## config.mk

```make
export PLATFORM = ihp-sg13g2
export DESIGN_NAME = cpu_trace_emitter
export DESIGN_NICKNAME = d
export VERILOG_FILES = /design/src/rtl/cpu_trace_emitter_pkg.sv /design/src/rtl/cpu_trace_bin2dec.sv /design/src/rtl/cpu_trace_emitter.sv
export SDC_FILE = /design/constraint.sdc
export NUM_CORES = 1
export LEC_CHECK = 0
export BUFFER_PORTS_ARGS = -buffer_cell sg13g2_buf_2
export CORE_MARGIN = 18
export CORE_UTILIZATION = 61
export DETAILED_ROUTE_END_ITERATION = 7
export PLACE_DENSITY_LB_ADDON = 0.1
export SYNTH_ARGS = -nofsm -noshare
export SYNTH_HDL_FRONTEND = slang
export SYNTH_SLANG_ARGS = --single-unit
```

## constraint.sdc

```tcl
create_clock -name clk -period 3.59 [get_ports clk]
set_clock_uncertainty 0.1 [all_clocks]
set_input_delay 0.718 -clock clk [delete_from_list [all_inputs] [get_ports clk]]
set_output_delay 0.718 -clock clk [all_outputs]
set_load 0.02 [all_outputs]
```

## src/rtl/cpu_trace_emitter_pkg.sv

```systemverilog
// rtl/cpu_trace_emitter_pkg.sv - shared widths, ASCII codes, FSM states and nibble-to-ASCII helper
package cpu_trace_emitter_pkg;

  localparam int TIME_W = 14;
  localparam int GRF_W  = 5;

  localparam logic [7:0] ASC_CARET  = 8'h5E;
  localparam logic [7:0] ASC_AT     = 8'h40;
  localparam logic [7:0] ASC_COLON  = 8'h3A;
  localparam logic [7:0] ASC_DOLLAR = 8'h24;
  localparam logic [7:0] ASC_STAR   = 8'h2A;
  localparam logic [7:0] ASC_LT     = 8'h3C;
  localparam logic [7:0] ASC_EQ     = 8'h3D;
  localparam logic [7:0] ASC_HASH   = 8'h23;
  localparam logic [7:0] ASC_SPACE  = 8'h20;
  localparam logic [7:0] ASC_LF     = 8'h0A;

  typedef enum logic [3:0] {
    ST_IDLE, ST_CARET, ST_TIME, ST_AT, ST_PC, ST_COLON, ST_SPACE, ST_MARK,
    ST_OPER, ST_SP_A, ST_LT, ST_EQ, ST_SP_B, ST_DATA, ST_HASH
`ifdef TRACE_EMITTER_NEWLINE_EN
    , ST_NL
`endif
  } state_t;

  // Also serves decimal digits, which are always below ten.
  function automatic logic [7:0] hex_char(input logic [3:0] n);
    return (n < 4'd10) ? (8'h30 + {4'd0, n}) : (8'h57 + {4'd0, n});
  endfunction

endpackage

```

## src/rtl/cpu_trace_bin2dec.sv

```systemverilog
// rtl/cpu_trace_bin2dec.sv - combinational double-dabble, 14-bit binary to 4 BCD digits plus digit count
module cpu_trace_bin2dec
  import cpu_trace_emitter_pkg::*;
(
  input  logic [TIME_W-1:0] bin,
  output logic [15:0]       bcd,
  output logic [2:0]        ndig
);

  logic [TIME_W+15:0] sh;

  always_comb begin
    sh = {16'd0, bin};
    for (int i = 0; i < TIME_W; i++) begin
      for (int d = 0; d < 4; d++) begin
        if (sh[TIME_W+4*d +: 4] > 4'd4)
          sh[TIME_W+4*d +: 4] = sh[TIME_W+4*d +: 4] + 4'd3;
      end
      sh = sh << 1;
    end
    bcd = sh[TIME_W +: 16];
  end

  always_comb begin
    if (bcd[15:12] != 4'd0)     ndig = 3'd4;
    else if (bcd[11:8] != 4'd0) ndig = 3'd3;
    else if (bcd[7:4] != 4'd0)  ndig = 3'd2;
    else                        ndig = 3'd1;
  end

endmodule

```

## src/rtl/cpu_trace_emitter.sv

```systemverilog
// rtl/cpu_trace_emitter.sv - serialises CPU write-back records into an ASCII trace char stream
// Optional trailing LF per record when TRACE_EMITTER_NEWLINE_EN is defined.
module cpu_trace_emitter
  import cpu_trace_emitter_pkg::*;
#(
  parameter int TIME_MAX    = 9999,
  parameter int LEAD_SPACES = 1
) (
  input  logic              clk,
  input  logic              reset,
  input  logic              in_valid,
  output logic              in_ready,
  input  logic              in_is_mem,
  input  logic [TIME_W-1:0] in_time,
  input  logic [31:0]       in_pc,
  input  logic [GRF_W-1:0]  in_grf,
  input  logic [31:0]       in_addr,
  input  logic [31:0]       in_data,
  output logic [7:0]        char,
  output logic              char_valid,
  input  logic              char_ready,
  output logic              busy,
  output logic              drop
);

  localparam logic [TIME_W:0] TIME_LIM = (TIME_W+1)'(TIME_MAX);

  state_t             state_q, nxt_state;
  logic [3:0]         cnt_q, nxt_cnt, len;
  logic               last;
  logic               is_mem_q;
  logic [31:0]        pc_q, addr_q, data_q;
  logic [GRF_W-1:0]   grf_q;
  logic [15:0]        time_bcd_q, grf_bcd_unused_hi;
  logic [2:0]         time_nd_q;
  logic [7:0]         grf_bcd_q;
  logic [1:0]         grf_nd_q;
  logic [TIME_W-1:0]  conv_in;
  logic [15:0]        conv_bcd;
  logic [2:0]         conv_nd;
  logic [7:0]         nchar;
  logic [1:0]         tidx;
  logic               gidx;
  logic [2:0]         hidx;

  // One converter: time while idle (captured at accept), grf afterwards (captured entering MARK).
  assign conv_in = (state_q == ST_IDLE) ? in_time : {{(TIME_W-GRF_W){1'b0}}, grf_q};

  cpu_trace_bin2dec u_bin2dec (
    .bin  (conv_in),
    .bcd  (conv_bcd),
    .ndig (conv_nd)
  );

  assign grf_bcd_unused_hi = conv_bcd;
  assign in_ready = (state_q == ST_IDLE);
  assign busy     = (state_q != ST_IDLE);

  function automatic state_t follow(input state_t s);
    case (s)
      ST_CARET: return ST_TIME;
      ST_TIME:  return ST_AT;
      ST_AT:    return ST_PC;
      ST_PC:    return ST_COLON;
      ST_COLON: return (LEAD_SPACES == 0) ? ST_MARK : ST_SPACE;
      ST_SPACE: return ST_MARK;
      ST_MARK:  return ST_OPER;
      ST_OPER:  return ST_SP_A;
      ST_SP_A:  return ST_LT;
      ST_LT:    return ST_EQ;
      ST_EQ:    return ST_SP_B;
      ST_SP_B:  return ST_DATA;
      ST_DATA:  return ST_HASH;
`ifdef TRACE_EMITTER_NEWLINE_EN
      ST_HASH:  return ST_NL;
`endif
      default:  return ST_IDLE;
    endcase
  endfunction

  always_comb begin
    len = 4'd1;
    case (state_q)
      ST_TIME:         len = {1'b0, time_nd_q};
      ST_PC, ST_DATA:  len = 4'd8;
      ST_OPER:         len = is_mem_q ? 4'd8 : {2'b00, grf_nd_q};
      ST_SPACE:        len = 4'(LEAD_SPACES);
      default:         len = 4'd1;
    endcase
  end

  assign last = (cnt_q == len - 4'd1);

  always_comb begin
    nxt_state = state_q;
    nxt_cnt   = cnt_q + 4'd1;
    if (state_q == ST_IDLE) begin
      nxt_state = ST_CARET;
      nxt_cnt   = 4'd0;
    end else if (last) begin
      nxt_state = follow(state_q);
      nxt_cnt   = 4'd0;
    end
  end

  // Digit indices are MSB-first; modular arithmetic on the narrow slices is exact here.
  assign tidx = time_nd_q[1:0] - 2'd1 - nxt_cnt[1:0];
  assign gidx = grf_nd_q[0] ^ 1'b1 ^ nxt_cnt[0];
  assign hidx = ~nxt_cnt[2:0];

  always_comb begin
    nchar = 8'h00;
    case (nxt_state)
      ST_CARET: nchar = ASC_CARET;
      ST_TIME:  nchar = hex_char(time_bcd_q[{tidx, 2'b00} +: 4]);
      ST_AT:    nchar = ASC_AT;
      ST_PC:    nchar = hex_char(pc_q[{hidx, 2'b00} +: 4]);
      ST_COLON: nchar = ASC_COLON;
      ST_SPACE, ST_SP_A, ST_SP_B: nchar = ASC_SPACE;
      ST_MARK:  nchar = is_mem_q ? ASC_STAR : ASC_DOLLAR;
      ST_OPER:  nchar = is_mem_q ? hex_char(addr_q[{hidx, 2'b00} +: 4])
                                 : hex_char(grf_bcd_q[{gidx, 2'b00} +: 4]);
      ST_LT:    nchar = ASC_LT;
      ST_EQ:    nchar = ASC_EQ;
      ST_DATA:  nchar = hex_char(data_q[{hidx, 2'b00} +: 4]);
      ST_HASH:  nchar = ASC_HASH;
`ifdef TRACE_EMITTER_NEWLINE_EN
      ST_NL:    nchar = ASC_LF;
`endif
      default:  nchar = 8'h00;
    endcase
  end

  always_ff @(posedge clk or negedge reset) begin
    if (!reset) begin
      state_q    <= ST_IDLE;
      cnt_q      <= 4'd0;
      char       <= 8'h00;
      char_valid <= 1'b0;
      drop       <= 1'b0;
      is_mem_q   <= 1'b0;
      pc_q       <= 32'd0;
      addr_q     <= 32'd0;
      data_q     <= 32'd0;
      grf_q      <= '0;
      time_bcd_q <= 16'd0;
      time_nd_q  <= 3'd0;
      grf_bcd_q  <= 8'd0;
      grf_nd_q   <= 2'd0;
    end else begin
      drop <= 1'b0;
      if (state_q == ST_IDLE) begin
        if (in_valid) begin
          is_mem_q   <= in_is_mem;
          pc_q       <= in_pc;
          addr_q     <= in_addr;
          data_q     <= in_data;
          grf_q      <= in_grf;
          time_bcd_q <= grf_bcd_unused_hi;
          time_nd_q  <= conv_nd;
          if ({1'b0, in_time} > TIME_LIM) begin
            drop <= 1'b1;
          end else begin
            state_q    <= ST_CARET;
            cnt_q      <= 4'd0;
            char       <= ASC_CARET;
            char_valid <= 1'b1;
          end
        end
      end else if (char_valid && char_ready) begin
        if (nxt_state == ST_IDLE) begin
          state_q    <= ST_IDLE;
          cnt_q      <= 4'd0;
          char       <= 8'h00;
          char_valid <= 1'b0;
        end else begin
          state_q <= nxt_state;
          cnt_q   <= nxt_cnt;
          char    <= nchar;
          if (nxt_state == ST_MARK) begin
            grf_bcd_q <= conv_bcd[7:0];
            grf_nd_q  <= conv_nd[1:0];
          end
        end
      end
    end
  end

endmodule

```

After elaboration in Yosys (flattened, before gate mapping)

Memory sizes are Yosys's and may differ from the RTL's.
Index checks and enable logic that the tools add are counted.
Widths: inputs -> output; s select.

Bitwise operators: 5
Equal/unequal tests: 21
Order comparisons: 52
Add/subtract/negate cells: 60
Reductions and logical operators: 15
Shift-type cells: 5
Mux-type cells: 87

Operators with widths:

| kind                 | number |
|---|---|
| $mux 4               | 51 |
| $gt 4x3->1 const B   | 42 |
| $add 4x2->4 const B  | 33 |
| $pmux 8 s12          | 1 |
| $shiftx 32x6->4      | 3 |
| $mux 8               | 11 |
| $add 7x4->8 const A  | 5 |
| $mux 3               | 13 |
| $eq 4x4->1 const B   | 9 |
| $add 6x4->7 const A  | 5 |
| $add 3x2->3 const B  | 9 |
| $eq 4x3->1 const B   | 5 |
| $lt 4x4->1 const B   | 5 |
| $reduce_bool 4->1    | 4 |
| $shiftx 16x5->4      | 1 |
| $gt 14x14->1 const B | 1 |
| $mux 14              | 1 |
| $eq 4x2->1 const B   | 3 |
| $pmux 4 s3           | 1 |
| $add 1x2->3 const B  | 3 |
| $gt 1x3->1 const B   | 3 |
| $logic_not 4->1      | 2 |
| $mux 1               | 8 |
| $reduce_and 4->1     | 2 |
| 20 further kinds     | 24 |

Output and inout bits: 12
Logic and storage cells: 260
Memories kept: 1
Register bits after elaboration: 149
Input bits: 120
Memory bits (read-only): 64

Memory list:

| name             | depth | width | read ports | clocked after memory_dff | write ports | line                    | text |
|---|---|---|---|---|---|---|---|
| (name not given) | 16    | 4     | 1          | 0                        | 0           | cpu_trace_emitter.sv:60 | `case (s)` |

Longest topological paths before layout

Gate-level depths: netlist (run 1).

Depth in word-level cells: 32
Mapped depth: 24
Gate-level depth less buffers: 16

Hierarchy

A second synthesis (run 1) with hierarchy kept.

Cell total of the unflattened synthesis: 1372
Area, all modules: 21123.2 um^2

By module, submodules not included:

| module            | seq. area each (um^2) | instances | area each (um^2) | cells each |
|---|---|---|---|---|
| cpu_trace_emitter | 7250.3                | 1         | 15232.8          | 811 |
| cpu_trace_bin2dec | 0.0                   | 1         | 5890.4           | 561 |

Worst setup path before layout (run 1)

Ideal clock, no wire load.

Kind: input -> register
Start point: in in_time[13]
End point: reg cnt_q[1]
Data arrival time: 3.122 ns
Path buffers: 9
Library setup time: 0.123 ns
Required time: 3.367 ns
Stages: 23
Path slack: 0.244 ns
Cells stage by stage: buf_8 -> nor2b_1 -> buf_4 -> nor3_1 -> nor4_2 -> a221oi_1 -> buf_2 -> nor2_1 -> a21o_1 -> buf_2 -> and4_1 -> buf_2 -> a21o_1 -> a221oi_1 -> buf_2 -> or4_1 -> buf_2 -> a21oi_1 -> nor2b_1 -> nor3_1 -> buf_4 -> buf_8 -> mux2_1

Word-level cells in the longest chain between the ends: 3

RTL lines:

| what                       | line                     | text |
|---|---|---|
| start, declared            | cpu_trace_emitter.sv:14  | `input logic [TIME_W-1:0] in_time,` |
| $gt 14x14->1               | cpu_trace_emitter.sv:161 | `if ({1'b0, in_time} > TIME_LIM) begin` |
| $ne 2x2->1 (no line)       | n/a                      |  |
| $reduce_and 3->1 (no line) | n/a                      |  |
| end signal, assigned       | cpu_trace_emitter.sv:178 | `cnt_q <= nxt_cnt;` |
| end, declared              | cpu_trace_emitter.sv:29  | `logic [3:0] cnt_q, nxt_cnt, len;` |

No other way between the ends.
A chain may end at the register's enable or synchronous reset.

Worst setup path in the final report (run 1)

Start point: in in_time[12]
End point: reg time_bcd_q[10]

Word-level cells in the longest chain between the ends: 25
Elaborated cells between the ends (all ways): 91
Classes of those cells: add/sub (30); order compare (30); mux (31)

RTL lines:

| what                                      | line                                             | text |
|---|---|---|
| $mux 14 *                                 | cpu_trace_emitter.sv:47                          | `assign conv_in = (state_q == ST_IDLE) ? in_time : {{(TIME_W-GRF_W){1'b0}}, grf_q};` |
| $add 4x2->4 or $gt 4x3->1 (tied branches) | cpu_trace_bin2dec.sv:17, cpu_trace_bin2dec.sv:16 |  |
| $mux 4 *                                  | cpu_trace_bin2dec.sv:16                          | `if (sh[TIME_W+4*d +: 4] > 4'd4)` |
| $add 4x2->4 or $gt 4x3->1 (tied branches) | cpu_trace_bin2dec.sv:17, cpu_trace_bin2dec.sv:16 |  |
| $mux 4                                    | cpu_trace_bin2dec.sv:16                          |  |
| $add 4x2->4 or $gt 4x3->1 (tied branches) | cpu_trace_bin2dec.sv:17, cpu_trace_bin2dec.sv:16 |  |
| $mux 4                                    | cpu_trace_bin2dec.sv:16                          |  |
| $gt 4x3->1 or $add 4x2->4 (tied branches) | cpu_trace_bin2dec.sv:16, cpu_trace_bin2dec.sv:17 |  |
| (+9 left out)                             | n/a                                              |  |
| $add 4x2->4 or $gt 4x3->1 (tied branches) | cpu_trace_bin2dec.sv:17, cpu_trace_bin2dec.sv:16 |  |
| $mux 4                                    | cpu_trace_bin2dec.sv:16                          |  |
| $add 4x2->4 or $gt 4x3->1 (tied branches) | cpu_trace_bin2dec.sv:17, cpu_trace_bin2dec.sv:16 |  |
| $mux 4                                    | cpu_trace_bin2dec.sv:16                          |  |
| $add 4x2->4 or $gt 4x3->1 (tied branches) | cpu_trace_bin2dec.sv:17, cpu_trace_bin2dec.sv:16 |  |
| $mux 4                                    | cpu_trace_bin2dec.sv:16                          |  |
| $add 4x2->4 or $gt 4x3->1 (tied branches) | cpu_trace_bin2dec.sv:17, cpu_trace_bin2dec.sv:16 |  |
| $mux 4 *                                  | cpu_trace_bin2dec.sv:16                          |  |
| end signal, assigned                      | cpu_trace_emitter.sv:159                         | `time_bcd_q <= grf_bcd_unused_hi;` |
| end, declared                             | cpu_trace_emitter.sv:34                          | `logic [15:0] time_bcd_q, grf_bcd_unused_hi;` |

Every way passes the cells marked *; elsewhere a longest branch is shown, timed or not.

==> results of run 1 <==
where the power goes:
group | switching (mW) | internal, mW
combinational | 2.05 | 2.07
sequential | 0.336 | 3.29
clock | 0.613 | 1.33
flip-flops by register name, indices dropped and copies added, names as in the netlist:
signal	count
drop	1
addr_q	32
grf_bcd_q	8
grf_q	5
char	7
char_valid	1
state_q	4
time_nd_q	3
is_mem_q	1
grf_nd_q	2
time_bcd_q	16
data_q	32
cnt_q	4
pc_q	32
final timing paths:
kind	start	end	slack, ns	depth (start not counted)
setup / recovery	in_time[12]	time_bcd_q[10]	0.20	19
max in group asynchronous	reset	grf_q[3]	2.07	4
setup reg to reg	state_q[3]	char[6]	0.26	20
hold / removal	time_bcd_q[11]	time_bcd_q[11]	0.18	2
min in group asynchronous	reset	data_q[6]	0.51	1
hold reg to reg	time_bcd_q[11]	time_bcd_q[11]	0.18	2
critical path, cell delays in order:
cell and delay, ns:
buf_2 0.10, nor2b_2 0.20, mux2_1 0.16, a22oi_1 0.15
a221oi_1 0.27, a22oi_1 0.15, a22oi_1 0.21, buf_2 0.16
buf_1 0.08, or3_1 0.09, a21oi_1 0.09, or4_1 0.28
buf_2 0.13, nand2_1 0.05, a21o_1 0.15, nand2_1 0.14
mux2_1 0.16, a221oi_1 0.16, o21ai_1 0.09
layer usage:
metal / wire (µm) / share of wire / up-vias
Metal3: 21500 / 0.45 / 409
Metal1: - / - / 5580
Metal2: 23700 / 0.50 / 5145
Metal4: 2300 / 0.048 / 7
Metal5: 64 / 0.0013 / -
kinds of logic (layout without fill, tap and decap cells):
logic type             Yosys count  after routing
multiplexers                   185            185
XOR/XNOR                        25             25
flip-flops                     148            148
AND/OR/NAND/NOR                477            477
buffers and inverters          171            565
other                            1              1
AO/OA/AOI/OAI                  296            296
layout make-up:
type / count / area share
Multi-Input combinational cell: 983 / 0.472
Sequential cell: 148 / 0.297
Clock inverter: 12 / 0.00268
Inverter: 46 / 0.0106
Tie cell: 1 / 0.000298
Timing Repair Buffer: 458 / 0.155
Clock buffer: 49 / 0.0617
placed cells by master (no fill, tap or decap), types with 3 or more instances in the layout:
cell	Yosys	layout
buf_1	58	273
nand4_1	23	23
and4_1	6	6
nand3b_1	12	12
buf_4	17	5
nor2_2	2	3
a21o_1	33	33
or3_1	6	6
a22oi_1	34	34
buf_8	12	39
nor4_1	20	20
and2_1	42	42
nand2_1	106	106
nor4_2	3	3
inv_2	3	4
buf_2	37	174
a21oi_1	80	80
o21ai_1	112	112
a221oi_1	37	37
nor2b_1	31	30
dfrbpq_1	148	148
nor2b_2	2	3
nand3_1	37	37
or4_1	10	10
or2_1	9	9
mux2_1	164	164
nand2b_1	39	39
xnor2_1	19	19
nor3_1	35	35
mux4_1	21	21
inv_1	43	54
and3_1	7	7
nor2_1	84	83
buf_16	1	16
xor2_1	6	6
repair_timing:
item | CTS | global route
setup endpoints to repair | 0 | 11
gates resized for setup | 0 | 4
setup buffers | 0 | 6
through the flow:
step | hold slack, ns | utilization | worst slack [ns]
final | 0.183 | 0.737 | 0.197
after global routing | 0.209 | 0.737 | 0.0217
after CTS | 0.185 | 0.735 | 0.193
after detailed placement | 0.178 | 0.687 | -0.172
after global placement | 0.174 | 0.687 | -0.100
after floorplan | 0.160 | - | 0.244
==> impl_metrics.yaml, run 1 <==
clock_network:
  numCtsBuffers: 49
  clock_latency_ns: 0.38
  cts_tree: "done"
  clkSlewWorstSetupHoldPaths_ns: 0.03
  cts_htree_levels: 5
  cts_buffer_depth: 3
  cts_root_buffer: "buf_8"
  cts_hold_buf: 0
  cts_sinks: 148
setup_path:
  crit_fanout: 7
  crit_arrival_ns: 3.53
  cp.required_ns: 3.73
  cp-end-kind: "register"
  setup.worst_path.class: "in2reg"
  start_kind: "input port"
logic_synthesis:
  ys_seq_area_frac: 0.356
  syn_avg_cell_area_um2: 15.6
  yosysTopAreaCell: "dfrbpq_1"
  synth_area_leaders: "dfrbpq_1 36%, mux2_1 15%, o21ai_1 5.0%"
  ys_ff_latch: 148
  syn_inst: 1303
  synth_comb_area_leader: "simple AND/OR/NAND/NOR gates"
  synth_compound_area_frac: 0.151
  synth_ff_type: "dfrbpq_1"
  synth_common_cells: "164 x mux2_1, 148 x dfrbpq_1, 112 x o21ai_1, 106 x nand2_1, 84 x nor2_1"
  syn_area_um2: 20400
  muxShareOfSynthArea: 0.186
  synth_nets: 1423
  yosysMostFrequentCell: "mux2_1"
  synthXorXnorAreaFrac: 0.0178
  synth-simple-area-share: 0.211
  synth.distinct_cells: 39
  yosysTopAreaCellShare: 0.356
  yosys_warnings: 1
detailed_routing:
  drt_first_pass_iters: 5
  totalWireLength_mm: 47.6
  dr_total_vias: 11100
  drtIter0Drc: 678
  ant_nets: 0
  wl_per_cell_um: 28.0
  via_per_inst: 6.57
  route.detailed.drc: 0
timing:
  final-setup-viol-count: 0
  hold_viol_final: 0
  rsz0062_at_grt: "false"
  clock.fmax_mhz: 295
  drv_fanout: 1
  slew_headroom: 0.830
  fin_crit_sh: 0.945
  worst_pin_slew_ns: 0.426
  drv_slew: 0
  setup_tns_ns: 0
  period_needed_ns: 3.39
final_layout:
  seq_area_um2: 7250
  fillers: 1495
  design_area_um2: 24400
  diodes: 0
  multi_input_area_um2: 11500
  drive_above_1_share: 0.147
  layout.cells.non_filler: 1697
  final_nets: 1807
  syn2layout_area_growth_pct: 19.8
placement:
  place_hpwl_mm: 36.7
  port_buffers: 130
  place_inst: 1630
  placed_area_um2: 22700
  gp_congestion: 0.557
global_route:
  antenna_found_initial: 0
  grt_max_degree: 17
  metal3_usage: 0.206
  busiest_layer: "Metal2"
  grt_use_total: 0.129
  grtUsagemetal4: 0.00157
  grt.overflow.total: 0
  grt_pass1_vias: 11000
  grtUsagemetal2: 0.320
  grt_pass1_wl_mm: 72.6
die:
  core_area_um2: 33100
  die-area_um2: 47800
  start_util: 0.615
  taps: 0
  die_width_um: 219
  ios: 132
  die_height_um: 219
  num_rows: 48
run:
  drv_cap: 0
pwr:
  vdd_drop_max_mv: 6.43
  power.leakage_nw: 719
  powerDensity_nw_per_um2: 398
  power_mw: 9.69
worst_hold_path:
  hold_class: "reg2reg"
outcome:
  status: "complete, but fails checks"
  violations: "max-fanout violations"
(Power assumes the default switching activity.)
==> inputs of run 2 (changes only) <==
--- a/config.mk
+++ b/config.mk
@@ -7,9 +7,10 @@
 export LEC_CHECK = 0
 export BUFFER_PORTS_ARGS = -buffer_cell sg13g2_buf_2
 export CORE_MARGIN = 18
-export CORE_UTILIZATION = 61
+export CORE_UTILIZATION = 40
 export DETAILED_ROUTE_END_ITERATION = 7
 export PLACE_DENSITY_LB_ADDON = 0.1
+export RECOVER_POWER = 25
 export SYNTH_ARGS = -nofsm -noshare
 export SYNTH_HDL_FRONTEND = slang
 export SYNTH_SLANG_ARGS = --single-unit
==> constraint.sdc (replaced) <==
create_clock -name clk -period 4.2 [get_ports clk]
set_clock_uncertainty 0.1 [all_clocks]
set_input_delay 0.84 -clock clk [delete_from_list [all_inputs] [get_ports clk]]
set_output_delay 0.84 -clock clk [all_outputs]
set_load 0.02 [all_outputs]
==> impl_metrics.yaml, run 2 (same netlist as run 1, synthesis figures left out) <==
outcome:
  status: "complete, but fails checks"
  violations: "max-fanout violations"
detailed_routing:
  ant_nets: 0
  route.detailed.drc: 0
  wl_per_cell_um: 30.7
  drt_first_pass_iters: 5
  dr_total_vias: 10100
  drtIter0Drc: 596
  totalWireLength_mm: 47.0
  via_per_inst: 6.62
placement:
  port_buffers: 130
  place_hpwl_mm: 37.9
  gp_congestion: 0.539
timing:
  fin_crit_sh: 0.897
  rsz0062_at_grt: "false"
  hold_viol_final: 0
  period_needed_ns: 3.77
  setup_tns_ns: 0
  clock.fmax_mhz: 265
  drv_slew: 0
  holdWs_ns: 0.185
  final-setup-viol-count: 0
  worst_pin_slew_ns: 0.553
  drv_fanout: 1
  slew_headroom: 0.779
die:
  core_area_um2: 50200
  die_width_um: 262
  start_util: 0.405
  ios: 132
  die_height_um: 262
  taps: 0
  num_rows: 59
  die-area_um2: 68400
setup_path:
  start_kind: "input port"
  cp.required_ns: 4.31
  path_cells: "buf_2, buf_1, buf_1, and2_1, nand2_1, nand3_1, a21oi_1, nor4_1, buf_1, nand2_1, and3_1, nor4_1, or4_1, a21oi_1, o21ai_1, buf_1, or4_1, nand3_1, or3_2, o21ai_1"
  crit_arrival_ns: 3.87
  ff2ff_setup_slack_ns: 0.49
  crit_fanout: 8
  critPathMaxStageDelay_ns: 0.26
  setup.worst_path.class: "in2reg"
  cp-end-kind: "register"
  crit_slowest_cell: "o21ai_1"
  critical_path.most_common_cell: "buf_1"
global_route:
  grt_pass1_vias: 10800
  grt_pass1_wl_mm: 72.2
  antenna_found_initial: 0
  grt_use_total: 0.0896
  grt_max_degree: 17
  grt.overflow.total: 0
clock_network:
  cts_setup_buffers: 0
  cts_buffer_depth: 3
  clock_latency_ns: 0.38
  cts_hold_buf: 0
  numCtsBuffers: 49
  cts_tree: "done"
  clkSlewWorstSetupHoldPaths_ns: 0.03
  cts_root_buffer: "buf_8"
  cts.repair.resized: 0
  cts_sinks: 148
  cts_htree_levels: 5
run:
  drv_cap: 0
pwr:
  power_mw: 8.09
  powerDensity_nw_per_um2: 352
  vdd_drop_max_mv: 5.63
  power.leakage_nw: 1830
final_layout:
  final_nets: 1641
  fillers: 3058
  diodes: 0
  drive_above_1_share: 0.133
  final_common_cell: "mux2_1"
  top_regs: "addr_q (32), data_q (32), pc_q (32)"
  layout_common_cells: "164 x mux2_1, 151 x buf_1, 148 x dfrbpq_1"
  multi_input_area_um2: 11500
  seq_area_um2: 7250
  syn2layout_area_growth_pct: 12.8
worst_hold_path:
  hold_class: "reg2reg"
[run 2: cell types whose count changed in the layout (fill, tap and decap cells not counted), sizes merged]
cell  delta
buf    -166
[run 2: final timing paths]
kind,depth (start not counted),end,from
min in group asynchronous,1,data_q[14],reset
min reg2reg,2,time_bcd_q[11],time_bcd_q[11]
max,20,grf_nd_q[0],in_time[12]
max in group asynchronous,6,time_bcd_q[4],reset
min,2,time_bcd_q[11],time_bcd_q[11]
max reg2reg,17,char[6],state_q[2]
[run 2: area by class of cell]
type / count / area share
Multi-Input combinational cell: 983 / 0.501
Sequential cell: 148 / 0.316
Timing Repair Buffer: 292 / 0.103
Clock buffer: 49 / 0.0655
Inverter: 46 / 0.0111
Clock inverter: 12 / 0.00284
Tie cell: 1 / 0.000316
[run 2: per-stage QoR]
step | area (µm²) | utilization | cells | worst slack (ns)
after CTS | 23000 | 0.458 | 1531 | 0.493
final | 23000 | 0.457 | 1531 | 0.433
after global placement | 21400 | 0.426 | 1470 | 0.0935
after global routing | 23000 | 0.457 | 1531 | 0.0906
after floorplan | 20400 | - | 1303 | 0.732
after detailed placement | 21400 | 0.426 | 1470 | 0.137
[run 2: report_power, final]
group | switching, mW | total (mW) | internal [mW]
registers | 0.271 | 3.08 | 2.81
logic | 1.69 | 3.35 | 1.66
clock network | 0.525 | 1.66 | 1.14
[run 2: worst max-delay path, delay by kind of cell]
family / cells / cell delay (ns)
buf+inv: 5 / 0.78
compound gates: 4 / 0.55
simple gates: 11 / 1.71
[run 2: metal layers]
metal,vias up,GRT usage,wire length [µm]
Metal5,-,0,19
Metal4,4,0.00120,952
Metal3,160,0.162,23400
Metal2,4728,0.198,22600
Metal1,5240,-,-
==> inputs of run 3 (changes only) <==
--- a/config.mk
+++ b/config.mk
@@ -6,7 +6,7 @@
 export NUM_CORES = 1
 export LEC_CHECK = 0
 export BUFFER_PORTS_ARGS = -buffer_cell sg13g2_buf_2
-export CORE_MARGIN = 18
+export CORE_MARGIN = 20
 export CORE_UTILIZATION = 40
 export DETAILED_ROUTE_END_ITERATION = 7
 export PLACE_DENSITY_LB_ADDON = 0.1
==> impl_metrics.yaml, run 3 (same netlist as run 1, synthesis figures left out) <==
outcome:
  status: "complete, but fails checks"
  violations: "max-fanout violations"
pwr:
  power.leakage_nw: 1780
  power_mw: 8.08
  powerDensity_nw_per_um2: 352
  combPwrFrac: 0.411
  power.internal_mw: 5.60
  p_sw_frac: 0.307
  vdd_drop_max_mv: 28.8
  p_clk_frac: 0.209
  p_seq_frac: 0.380
  p_switching_mw: 2.48
final_layout:
  multi_input_area_um2: 11500
  layout_common_cells: "164 x mux2_1, 152 x buf_1, 148 x dfrbpq_1"
  diodes: 0
  syn2layout_area_growth_pct: 12.9
  final_nets: 1642
  top_regs: "addr_q (32), data_q (32), pc_q (32)"
  seq_area_um2: 7250
  layout.cells.non_filler: 1532
  postLayoutCoreUtil: 0.465
  fillers: 2942
  drive_above_1_share: 0.133
  design_area_um2: 23000
  final_common_cell: "mux2_1"
clock_network:
  cts_tree: "done"
  cts_root_buffer: "buf_8"
  cts_buffer_depth: 3
  cts.repair.resized: 0
  cts_setup_buffers: 0
  numCtsBuffers: 49
  cts_htree_levels: 5
  cts_sinks: 148
  clock_latency_ns: 0.37
  clkSlewWorstSetupHoldPaths_ns: 0.03
  cts_hold_buf: 0
detailed_routing:
  metal2Wirelength_mm: 22.4
  route.detailed.drc: 0
  drtIter0Drc: 539
  totalWireLength_mm: 47.3
  wl_metal4_mm: 1.14
  routed.top_layer: "Metal5"
  via_per_inst: 6.71
  drt_first_pass_iters: 4
  wl_per_cell_um: 30.9
  dr_total_vias: 10300
  ant_nets: 0
  dr_wl_metal3_mm: 23.7
die:
  start_util: 0.412
  die_width_um: 266
  ios: 132
  die_height_um: 266
  die-area_um2: 70500
  num_rows: 58
  core_area_um2: 49400
  taps: 0
placement:
  gp_congestion: 0.552
  placed_area_um2: 21400
  detailedPlace.worstSlack_ns: 0.0600
  place_inst: 1471
  place_hpwl_mm: 37.8
  port_buffers: 130
timing:
  drv_slew: 0
  fin_crit_sh: 0.904
  rsz0062_at_grt: "false"
  postLayoutSetupSlackWorst_ns: 0.405
  final-setup-viol-count: 0
  worst_pin_slew_ns: 0.514
  clock.fmax_mhz: 263
  drv_fanout: 1
  slew_headroom: 0.795
  hold_viol_final: 0
  setup_tns_ns: 0
  holdWs_ns: 0.187
  period_needed_ns: 3.80
global_route:
  grt_max_degree: 17
  grt_pass1_wl_mm: 72.7
  antenna_found_initial: 0
  grt_use_total: 0.0879
  grt.overflow.total: 0
  grt_pass1_vias: 10900
setup_path:
  cp-end-kind: "register"
  critPathMaxStageDelay_ns: 0.28
  crit_arrival_ns: 3.93
  start_kind: "input port"
  crit_fanout: 8
  path_cells: "buf_2, buf_1, buf_1, and2_1, nand2_1, nand2_1, a221oi_1, nor4_1, buf_1, buf_1, a21o_1, o21ai_1, a221oi_1, a221oi_1, and3_1, o21ai_1, buf_2, o21ai_1, a221oi_1, nor3_1, a21oi_1"
  crit_slowest_cell: "a221oi_1"
  setup.worst_path.class: "in2reg"
  cp.required_ns: 4.34
  crit_buf_inv: 6
  cp_top_family: "compound AO/OA/AOI/OAI gates"
run:
  drv_cap: 0
worst_hold_path:
  hold_class: "reg2reg"
-- run 3: changes by cell type in the layout (fill, tap and decap cells not counted), sizes merged --
cell	before	now
buf	341	342
-- run 3: final timing paths --
path | startpoint | to | slack [ns] | cells after the start
min | time_bcd_q[14] | time_bcd_q[14] | 0.19 | 2
min in group asynchronous | reset | data_q[13] | 0.87 | 2
max | in_time[12] | time_nd_q[0] | 0.40 | 21
max in group asynchronous | reset | time_bcd_q[0] | 2.29 | 5
min reg2reg | time_bcd_q[14] | time_bcd_q[14] | 0.19 | 2
max reg2reg | state_q[3] | char[6] | 0.50 | 19
-- run 3: cell type report --
type                    count  share of cell area
clock inverters            12             0.00284
inverters                  46              0.0111
flip-flops and latches    148               0.316
tie cells                   1            0.000316
repair buffers            293               0.104
multi-input cells         983               0.501
clock buffers              49              0.0655
-- run 3: tightest hold or removal path, delay by kind of cell, from the launching register on --
kind	cells	cell delay [ns]
compound gates	1	0.04
simple gates	1	0.04
flops	1	0.17
-- run 3: power by group through the flow --
stage	Sequential, mW	Clock, mW	Combinational, mW
floorplan	2.98	0	2.62
global placement	3.09	0	3.30
detailed placement	3.09	0	3.32
CTS	3.08	1.70	3.33
global route	3.13	1.76	3.65
finish	3.07	1.68	3.32
-- run 3: per-layer routing --
metal / vias to the layer above / track usage
Metal3: 240 / 0.161
Metal2: 4787 / 0.194
Metal5: - / 0
Metal4: 9 / 0
Metal1: 5250 / -
